<file path="config.mk">
export PLATFORM = asap7
export DESIGN_NAME = e1_tx_hdb3_flat
export DESIGN_NICKNAME = d
export VERILOG_FILES = /design/src/rtl/e1_tx_hdb3_if.sv /design/src/rtl/e1_tx_pulse.sv /design/src/rtl/e1_tx_hdb3.sv /design/src/flat_wrapper.sv
export SDC_FILE = /design/constraint.sdc
export NUM_CORES = 1
export LEC_CHECK = 0
export BUFFER_PORTS_ARGS = -buffer_cell BUFx2_ASAP7_75t_R
export CORE_MARGIN = 2
export CORE_UTILIZATION = 57
export CORNER = TC
export DETAILED_ROUTE_END_ITERATION = 8
export GPL_ROUTABILITY_DRIVEN = 0
export PLACE_DENSITY_LB_ADDON = 0.12
export SLEW_MARGIN = 15
export SYNTH_ARGS = -nofsm -noshare
export SYNTH_HDL_FRONTEND = slang
export SYNTH_HIERARCHICAL = 1
export SYNTH_MINIMUM_KEEP_SIZE = 0
export SYNTH_SLANG_ARGS = --single-unit
</file>
<file path="constraint.sdc">
# times in ps, capacitances in fF
create_clock -name clk -period 260 [get_ports clk]
set_clock_uncertainty 20 [all_clocks]
set_input_delay 52 -clock clk [delete_from_list [all_inputs] [get_ports clk]]
set_output_delay 52 -clock clk [all_outputs]
set_load 1 [all_outputs]
</file>
<file path="src/rtl/e1_tx_hdb3_if.sv">
// ---------------------------------------------------------------------------
// e1_tx_hdb3_if
// Bus between the E1 TX framer side and the HDB3/AMI line coder.
//   in_bit     framer NRZ data bit (1 = mark)
//   in_valid   single-cycle bit strobe from the framer
//   ctrl_hdb3  1 = HDB3 substitution, 0 = plain AMI
//   out_pos    positive mark pulse towards the TX PHY
//   out_neg    negative mark pulse towards the TX PHY
//   out_valid  one-cycle strobe: a new line symbol starts this cycle
//   stat_viol  one-cycle pulse: the symbol starting now is a V
// master: framer / stimulus side.  slave: the line coder.
// ---------------------------------------------------------------------------
interface e1_tx_hdb3_if;
  logic in_bit;
  logic in_valid;
  logic ctrl_hdb3;
  logic out_pos;
  logic out_neg;
  logic out_valid;
  logic stat_viol;

  modport master (
    output in_bit, in_valid, ctrl_hdb3,
    input  out_pos, out_neg, out_valid, stat_viol
  );

  modport slave (
    input  in_bit, in_valid, ctrl_hdb3,
    output out_pos, out_neg, out_valid, stat_viol
  );
endinterface

</file>
<file path="src/rtl/e1_tx_pulse.sv">
// ---------------------------------------------------------------------------
// e1_tx_pulse
// Per-symbol pulse shaper. On start, drives out_pos (pol = 0) or out_neg
// (pol = 1) high for PULSE_W cycles when mark is set; a space leaves both
// low. A new start during an active pulse replaces it with no gap.
//   clk, rst   clock, asynchronous active-high reset
//   start      begin a new symbol this cycle
//   pol        polarity of the symbol (1 = negative)
//   mark       symbol is a mark (otherwise space)
//   out_pos    positive mark pulse
//   out_neg    negative mark pulse
// ---------------------------------------------------------------------------
module e1_tx_pulse #(
  parameter int PULSE_W = 8,
  parameter int PW_BITS = 4
) (
  input  logic clk,
  input  logic rst,
  input  logic start,
  input  logic pol,
  input  logic mark,
  output logic out_pos,
  output logic out_neg
);
  logic               pos_reg;
  logic               neg_reg;
  logic [PW_BITS-1:0] cnt_reg;

  // cnt_reg holds the number of further cycles the pulse stays high after
  // the current one, so loading PULSE_W-1 yields exactly PULSE_W high cycles.
  always_ff @(posedge clk or posedge rst) begin
    if (rst) begin
      pos_reg <= 1'b0;
      neg_reg <= 1'b0;
      cnt_reg <= '0;
    end else if (start) begin
      pos_reg <= mark & ~pol;
      neg_reg <= mark & pol;
      cnt_reg <= PW_BITS'(PULSE_W - 1);
    end else if (cnt_reg != '0) begin
      cnt_reg <= cnt_reg - 1'b1;
    end else begin
      pos_reg <= 1'b0;
      neg_reg <= 1'b0;
    end
  end

  assign out_pos = pos_reg;
  assign out_neg = neg_reg;
endmodule

</file>
<file path="src/rtl/e1_tx_hdb3.sv">
// ---------------------------------------------------------------------------
// e1_tx_hdb3
// E1 transmit line coder: takes the framer's NRZ bit stream and produces
// bipolar HDB3 (or AMI) mark pulses for the TX PHY. A 4-symbol look-ahead
// pipeline lets a B pulse be inserted in front of a four-zero run.
//   clk, rst   clock, asynchronous active-high reset
//   bus        e1_tx_hdb3_if.slave: in_bit/in_valid/ctrl_hdb3 in,
//              out_pos/out_neg/out_valid/stat_viol out
// Latency: the bit of strobe n leaves the pipeline on strobe n+4; the line
// pulse starts one clk after that strobe.
// ---------------------------------------------------------------------------
module e1_tx_hdb3 #(
  parameter int PULSE_W = 8,
  parameter int PW_BITS = 4
) (
  input  logic         clk,
  input  logic         rst,
  e1_tx_hdb3_if.slave  bus
);
  // Symbol = {mark, is_v}
  localparam int         MARK    = 1;
  localparam int         IS_V    = 0;
  localparam logic [1:0] SYM_B   = 2'b10;
  localparam logic [1:0] SYM_V   = 2'b11;

  logic [3:0][1:0] pipe_reg, pipe_next;   // [0] newest, [3] oldest
  logic [1:0]      zcnt_reg, zcnt_next;
  logic            parity_reg, parity_next;
  logic            last_neg_reg, last_neg_next;
  logic            valid_reg;
  logic            viol_reg;

  logic out_mark;
  logic out_v;
  logic out_pol;

  assign out_mark = pipe_reg[3][MARK];
  assign out_v    = pipe_reg[3][IS_V];
  // A V repeats the previous mark polarity; any other mark (B included)
  // alternates.
  assign out_pol  = out_v ? last_neg_reg : ~last_neg_reg;

  always_comb begin
    pipe_next     = pipe_reg;
    zcnt_next     = zcnt_reg;
    parity_next   = parity_reg;
    last_neg_next = last_neg_reg;
    if (bus.in_valid) begin
      pipe_next[3] = pipe_reg[2];
      pipe_next[2] = pipe_reg[1];
      pipe_next[1] = pipe_reg[0];
      pipe_next[0] = {bus.in_bit, 1'b0};
      if (out_mark)
        last_neg_next = out_pol;

      if (bus.in_bit) begin
        zcnt_next   = 2'd0;
        parity_next = ~parity_reg;
      end else if (!bus.ctrl_hdb3) begin
        zcnt_next = 2'd0;
      end else if (zcnt_reg != 2'd3) begin
        zcnt_next = zcnt_reg + 2'd1;
      end else begin
        // Fourth zero: stages 0..2 hold the three earlier zeros, so after
        // the shift the run occupies new stages 3..0. Even mark count since
        // the last V needs a B at the head of the run to keep V alternating.
        pipe_next[0] = SYM_V;
        if (!parity_reg)
          pipe_next[3] = SYM_B;
        zcnt_next   = 2'd0;
        parity_next = 1'b0;
      end
    end
  end

  always_ff @(posedge clk or posedge rst) begin
    if (rst) begin
      pipe_reg     <= '0;
      zcnt_reg     <= 2'd0;
      parity_reg   <= 1'b0;
      last_neg_reg <= 1'b1;   // first mark after reset goes positive
      valid_reg    <= 1'b0;
      viol_reg     <= 1'b0;
    end else begin
      pipe_reg     <= pipe_next;
      zcnt_reg     <= zcnt_next;
      parity_reg   <= parity_next;
      last_neg_reg <= last_neg_next;
      valid_reg    <= bus.in_valid;
      viol_reg     <= bus.in_valid & out_v;
    end
  end

  assign bus.out_valid = valid_reg;
  assign bus.stat_viol = viol_reg;

  e1_tx_pulse #(
    .PULSE_W (PULSE_W),
    .PW_BITS (PW_BITS)
  ) u_pulse (
    .clk     (clk),
    .rst     (rst),
    .start   (bus.in_valid),
    .pol     (out_pol),
    .mark    (out_mark),
    .out_pos (bus.out_pos),
    .out_neg (bus.out_neg)
  );
endmodule
</file>
<file path="src/flat_wrapper.sv">
// flat-port wrapper written by rule: the top's interface ports become plain ports
module e1_tx_hdb3_flat 
#(
  parameter int PULSE_W = 8,
  parameter int PW_BITS = 4
)
  (clk, rst, bus_in_bit, bus_in_valid, bus_ctrl_hdb3, bus_out_pos, bus_out_neg, bus_out_valid, bus_stat_viol);
  e1_tx_hdb3_if bus_i ();
  input  logic clk;
  input  logic rst;
  input wire logic [$bits(bus_i.in_bit)-1:0] bus_in_bit;
  input wire logic [$bits(bus_i.in_valid)-1:0] bus_in_valid;
  input wire logic [$bits(bus_i.ctrl_hdb3)-1:0] bus_ctrl_hdb3;
  output wire logic [$bits(bus_i.out_pos)-1:0] bus_out_pos;
  output wire logic [$bits(bus_i.out_neg)-1:0] bus_out_neg;
  output wire logic [$bits(bus_i.out_valid)-1:0] bus_out_valid;
  output wire logic [$bits(bus_i.stat_viol)-1:0] bus_stat_viol;
  assign bus_i.in_bit = bus_in_bit;
  assign bus_i.in_valid = bus_in_valid;
  assign bus_i.ctrl_hdb3 = bus_ctrl_hdb3;
  assign bus_out_pos = bus_i.out_pos;
  assign bus_out_neg = bus_i.out_neg;
  assign bus_out_valid = bus_i.out_valid;
  assign bus_stat_viol = bus_i.stat_viol;
  e1_tx_hdb3 #(.PULSE_W(PULSE_W), .PW_BITS(PW_BITS)) u_core (.clk(clk), .rst(rst), .bus(bus_i));
endmodule
</file>
==> metrics.md, run 1 <==
| Metric | Value |
|---|---|
| Hold Fails Final Rpt | 0 |
| First-pass GRT wire length | 350 microns |
| First-pass detailed-route iteration total | 2 |
| Via count | 860 |
| Least-Margin Pin Slew | 61.8 ps |
| CTS hold repair buffers | 2 |
| DR DRC count | 0 |
| Detailed router's first-iteration violation count | 27 |
| CP Buf/Inv Count | 2 |
| Clock tree root driver cell | BUFx2 |
| Synthesized area | 13.6 sq um |
| Min Tclk post-route | 218 ps |
| Diodes inserted | 0 |
| Register area share after synthesis | 55.7% |
| Share of flip-flops with an asynchronous set or reset | 100% |
| CP Depth | 2 |
| Total GRT Usage | 3.40% |
| Postcts setup bufs | 0 |
| CTS clock-pin slew for the worst setup and hold paths | 39 ps |
| DR WL/cell | 1.36 microns |
| Area leader, netlist | DFFASRHQNx1 |
| Commonest register cell after synthesis | DFFASRHQNx1 |
| Unique masters post-synth | 24 |
| Post-route ant nets | 0 |
| Initial Util | 61.7% |
| Sequential power share | 52.3% |
| CTS max path bufs | 2 |
| Clk sink count | 20 |
| Vert. Die Dim | 8.89 microns |
| Multi-input logic area | 4.84 sq um |
| Period utilization | 83.9% |
| Switching part of the total | 32.1% |
| HP Class | input port to async pin |
| Worst skew pair latency | 48 ps |
| Full die area | 79.0 sq um |
| Warnings from Yosys | 34 |
| # fillers | 124 |
| Worst R2R Path Depth | 2 |
| Critical Path RT | 188 ps |
| R2R Path End | u_core/out_mark$_DFFE_PP0P_ |
| Reg2reg setup slack | 57 ps |
| Max-Cap Viols | 0 |
| Int Power | 0.130 mW |
| Relative slew slack | 80.7% |
| Final total power | 0.191 mW |
| Slowest stage cell, crit path | DFFASRHQNx1 |
| IR drop worst, VDD | 5.40 mV |
| Number of setup violations in the final report | 0 |
| Nets | 125 |
| NetSw | 0.0614 mW |
| Startpoint types | register |
| Post-Synthesis Cells | 87 |
| Final HPWL DP | 164 microns |
| Setup TNS | 0 ps |
| Top cell type's share of synthesized area | 55.7% |
| Slowest cell delay on critical path | 63 ps |
| Area after DPL | 15.9 sq um |
| Worst-path cell chain | INVx1 > BUFx2 |
| Clk network pwr share | 22.5% |
| Die W | 8.89 microns |
| Largest net degree at the start of global routing | 14 |
| Mapped Avg Cell Area | 0.157 sq um |
| RR Startpoint | u_core/zcnt_reg[1]$_DFFE_PP0P_ |
| CP Max Fanout | 2 |
| Post-synth top cells | DFFASRHQNx1, INVx1, AND2x2, AO21x1, OA21x2 |
| RSZ-0062 raised after global routing | false |
| FP Rows | 17 |
| Kind of end point of the critical path | output pin |
| Post-placement cell count | 147 |
| CP arrival | 146 ps |
| Cts bufs inserted | 3 |
| PostCTS Resize Cnt | 0 |
| Power density cells | 11700 mW/mm^2 |
| Vias in the first global route | 795 |
| Largest cells by area after synthesis | DFFASRHQNx1, INVx1, AND2x2 |
| Ports | 9 |
| Core area | 22.1 sq um |
| Max reg flops | 6 |
| Dpl ws | 51.2 ps |
| Synthesis-to-layout area growth | 20.1% |
| Share of layout cells above drive strength 1 | 31.9% |
| Fin area | 16.4 sq um |
| Port bufs | 8 |
| Total grt overflow | 0 |
| Final wirelength | 208 microns |
| Register bit total from synthesis | 20 |
| CTS tree | done |
| Combinational share of power | 25.2% |
| Finished Layout Cells | 153 |
| LEAKAGE | 9.55 nW |
| Post-DR vias/cell | 5.62 |
| FF/Latch Area | 7.58 sq um |
| Setup WS post-layout | 41.9 ps |
| Final slew viol count | 0 |
| Highest Clock Rate | 4590 MHz |
| Top Family by Delay on Critical Path | flip-flops |
| Outcome | finished clean |
| Crit Path Class | register to output pin |
| Most frequent cell after synthesis | DFFASRHQNx1 |
| Htree depth | 1 |
[worst register-to-register path, stage by stage (launching register included)]
cell and delay (ps):
DFFASRHQNx1 84, OR5x1 60, AOI22x1 19
[power by group through the flow]
stage / Clock [mW] / Combinational [mW] / Sequential, mW
2_1_floorplan: 0 / 0.0377 / 0.101
3_3_place_gp: 0 / 0.0471 / 0.102
3_5_place_dp: 0 / 0.0480 / 0.103
4_1_cts: 0.0427 / 0.0486 / 0.0999
5_1_grt: 0.0458 / 0.0509 / 0.101
6_report: 0.0429 / 0.0482 / 0.0998
[final cells by class]
type,instances,area share [%]
tap,34,6.06
clock inverter,1,0.446
timing repair buffer,12,5.53
tie,20,5.35
clock buffer,3,1.34
inverter,19,5.35
multi-input combinational,44,29.6
sequential,20,46.3
[layer usage]
layer	up-vias	part of all wire, %	GRT usage, %	wire length (microns)
M1	322	-	-	-
M2	481	36	7.15	75
M3	51	50	6.77	105
M4	6	12	1.61	24
M5	0	1.4	1.05	3
M6	0	0	0	0
M7	-	0	0	0
[cells in the final DEF, fill, tap and decap left out, drive strengths merged, types with 4 or more instances in the layout]
master	n
AND2	8
AO21	5
BUF	15
DFFASRHQN	20
INV	20
OA21	4
TIEHI	20
[worst max-delay path by stage]
stage                                             from                                 end
global route        u_core/u_pulse/out_neg$_DFFE_PP0P_                         bus_out_neg
global placement                          bus_in_valid     u_core/last_neg_reg$_DFFE_PP1P_
CTS                 u_core/u_pulse/out_neg$_DFFE_PP0P_                         bus_out_neg
finish              u_core/u_pulse/out_neg$_DFFE_PP0P_                         bus_out_neg
floorplan               u_core/zcnt_reg[1]$_DFFE_PP0P_         u_core/out_mark$_DFFE_PP0P_
detailed placement                        bus_in_valid  u_core/u_pulse/out_neg$_DFFE_PP0P_
[stage by stage]
step / utilization [%] / hold WS (ps)
detailed placement: 72.2 / 35.6
finish: 74.2 / 3.23
CTS: 74.2 / 5.08
global route: 74.2 / 3.29
floorplan: - / 21.6
global placement: 72.2 / 35.6
[cell families (layout without fill, tap and decap cells)]
kind of cell	Yosys count	in the layout	synth area share [%]
buffers and inverters	21	35	8.14
flip-flops	20	20	55.7
XOR/XNOR	2	2	2.36
AO/OA/AOI/OAI	18	18	14.8
AND/OR/NAND/NOR	24	24	18.4
other	2	20	0.642
No activity file was read; power rests on OpenSTA's default activity.
==> run 2: changes to the inputs <==
--- a/config.mk
+++ b/config.mk
@@ -7,7 +7,7 @@
 export LEC_CHECK = 0
 export BUFFER_PORTS_ARGS = -buffer_cell BUFx2_ASAP7_75t_R
 export CORE_MARGIN = 2
-export CORE_UTILIZATION = 57
+export CORE_UTILIZATION = 52
 export CORNER = TC
 export DETAILED_ROUTE_END_ITERATION = 8
 export GPL_ROUTABILITY_DRIVEN = 0
==> constraint.sdc (replaced) <==
# times in ps, capacitances in fF
create_clock -name clk -period 175 [get_ports clk]
set_clock_uncertainty 20 [all_clocks]
set_input_delay 35 -clock clk [delete_from_list [all_inputs] [get_ports clk]]
set_output_delay 35 -clock clk [all_outputs]
set_load 1 [all_outputs]
==> run 2 against run 1 <==
  * The run now ends with setup timing unresolved
  * Sequential power is 46% higher
  * Worst setup slack worse by 65 ps
  * Routed wire length stayed put
  * Non-clock buffer count is 15 higher
  * Hold slack worse by 2.4 ps
  * Critical path type unchanged
  * Largest power group unchanged
==> metrics.md, run 2 (synthesis results as in run 1) <==
| Metric | Value |
|---|---|
| FP Rows | 18 (+1) |
| Max reg flops | 6 (unchanged) |
| Hold Fails Final Rpt | 0 (unchanged) |
| Crit Path Class | register to output pin |
| Final slew viol count | 0 (unchanged) |
| Slowest cell delay on critical path | 62 ps (about the same) |
| Vias in the first global route | 841 (+5.8%) |
| First-pass detailed-route iteration total | 2 (unchanged) |
| Area after DPL | 17.0 sq um (+6.8%) |
| Final total power | 0.301 mW (+58%) |
| Diodes inserted | 0 (unchanged) |
| Total GRT Usage | 3.51% (+0.11 points) |
| Multi-input logic area | 4.84 sq um (unchanged) |
| Clock tree root driver cell | BUFx2 |
| Post-DR vias/cell | 5.14 (-8.6%) |
| Initial Util | 55.8% (-5.9 points) |
| Finished Layout Cells | 170 (+11%) |
| First-pass GRT wire length | 368 microns (+5.1%) |
| Highest Clock Rate | 5060 MHz |
| Final core occ | 73.5% (-0.68 points) |
| DR DRC count | 0 (unchanged) |
| RSZ-0062 raised after global routing | true |
| Htree depth | 1 (unchanged) |
| Via count | 873 (+1.5%) |
| Total grt overflow | 0 (unchanged) |
| Worst skew pair latency | 48 ps (about the same) |
| Fin area | 17.9 sq um (+9.6%) |
| Failing checks | setup timing |
| Final HPWL DP | 164 microns (-0.24%) |
| Kind of end point of the critical path | output pin |
| CTS clock-pin slew for the worst setup and hold paths | 37 ps (-2 ps) |
| CP arrival | 143 ps (-3 ps) |
| Max-Cap Viols | 0 (unchanged) |
| Startpoint types | register |
| Clk sink count | 20 (unchanged) |
| Setup TNS | -167 ps (-167 ps) |
| CTS max path bufs | 2 (unchanged) |
| Min Tclk post-route | 198 ps |
| Outcome | complete, but fails checks |
| DR WL/cell | 1.22 microns (-10%) |
| Nets | 140 (+12%) |
| Ports | 9 (unchanged) |
| Vert. Die Dim | 9.12 microns (+2.6%) |
| Port bufs | 8 (unchanged) |
| Largest net degree at the start of global routing | 15 (+1) |
| Share of layout cells above drive strength 1 | 39.6% (+7.6 points) |
| IR drop worst, VDD | 7.71 mV (+43%) |
| CP Max Fanout | 2 (unchanged) |
| Post-placement cell count | 160 (+8.8%) |
| Power density cells | 16800 mW/mm^2 (+44%) |
| Core area | 24.4 sq um (+11%) |
| Post-route ant nets | 0 (unchanged) |
| Setup WS post-layout | -22.8 ps (-64.7 ps) |
| Worst-path cell chain | INVx1 > BUFx3 |
| Final wirelength | 208 microns (unchanged) |
| HP Class | input port to async pin |
| Detailed router's first-iteration violation count | 11 (-59%) |
| Full die area | 83.1 sq um (+5.2%) |
| Dpl ws | -14.0 ps (-65.1 ps) |
| Number of setup violations in the final report | 14 (+14) |
| Die W | 9.12 microns (+2.6%) |
| Least-Margin Pin Slew | 55.5 ps (-6.36 ps) |
| FF/Latch Area | 7.58 sq um (unchanged) |
| Critical Path RT | 120 ps (-68 ps) |
| LEAKAGE | 12.0 nW (+25%) |
| Hold WS | 0.830 ps (-2.40 ps) |
| # fillers | 129 (+4.0%) |
| CTS tree | done |
| Period utilization | 113% |
| Synthesis-to-layout area growth | 31.7% |
| Slowest stage cell, crit path | DFFASRHQNx1 |
| Commonest non-fill, non-tap cells in the layout | DFFASRHQNx1, TIEHIx1, BUFx3, INVx1, BUFx2 |
| Relative slew slack | 82.7% (+2.0 points) |
| Cts bufs inserted | 3 (unchanged) |
-- run 2: changes by cell type in the layout (fill, tap and decap cells not counted) --
cell    change
BUFx3      +14
BUFx2       -2
BUFx6f      +3
-- run 2: path summary, 6_finish.rpt --
| path | slack (ps) | depth (start not counted) | from | endpoint |
|---|---|---|---|---|
| max | -23 | 2 | u_core/u_pulse/out_neg$_DFFE_PP0P_ | bus_out_neg |
| min | 0.8 | 4 | rst | u_core/out_v$_DFFE_PP0P_ |
| max reg2reg | -15 | 3 | u_core/zcnt_reg[1]$_DFFE_PP0P_ | u_core/zcnt_reg[1]$_DFFE_PP0P_ |
| min reg2reg | 33 | 1 | u_core/pipe_reg[3]$_DFFE_PP0P_ | u_core/pipe_reg[3]$_DFFE_PP0P_ |
| max in group asynchronous | 97 | 4 | rst | u_core/last_neg_reg$_DFFE_PP1P_ |
| min in group clk | 3 | 3 | bus_ctrl_hdb3 | u_core/parity_reg$_DFFE_PP0P_ |
-- run 2: area by class of cell --
type / count / area share (%)
timing repair buffer: 27 / 13.5
clock inverter: 1 / 0.407
inverter: 19 / 4.88
tie: 20 / 4.88
clock buffer: 3 / 1.22
multi-input combinational: 44 / 27.0
sequential: 20 / 42.3
tap: 36 / 5.85
-- run 2: power breakdown --
| group | switching [mW] | leakage, nW | internal [mW] |
|---|---|---|---|
| logic | 0.0384 | 8.19 | 0.0528 |
| registers | 0.0118 | 3.51 | 0.134 |
| clock network | 0.0435 | 0.281 | 0.0202 |
| total | 0.0937 | 12.0 | 0.207 |
-- run 2: layer usage --
| metal | share of wire [%] | vias to the layer above | routed length, microns | global-route usage (%) |
|---|---|---|---|---|
| M1 | - | 352 | - | - |
| M2 | 40 | 484 | 83 | 7.56 |
| M3 | 50 | 30 | 103 | 6.55 |
| M4 | 6.7 | 7 | 14 | 1.57 |
| M5 | 3.4 | 0 | 7 | 1.59 |
| M6 | 0 | 0 | 0 | 0 |
| M7 | 0 | - | 0 | 0 |
-- run 2: what timing repair did --
item,4_1_cts,5_1_grt
endpoints found under the hold margin,23,0
setup endpoints to repair,13,17
setup buffers,1,1
hold buffers,4,0
pin swaps,7,5
resized for setup,4,3
-- run 2: worst max-delay path, delay by kind of cell, from the launching register on --
kind,cells,cell delay (ps)
buffers and inverters,2,34
flip-flops,1,62
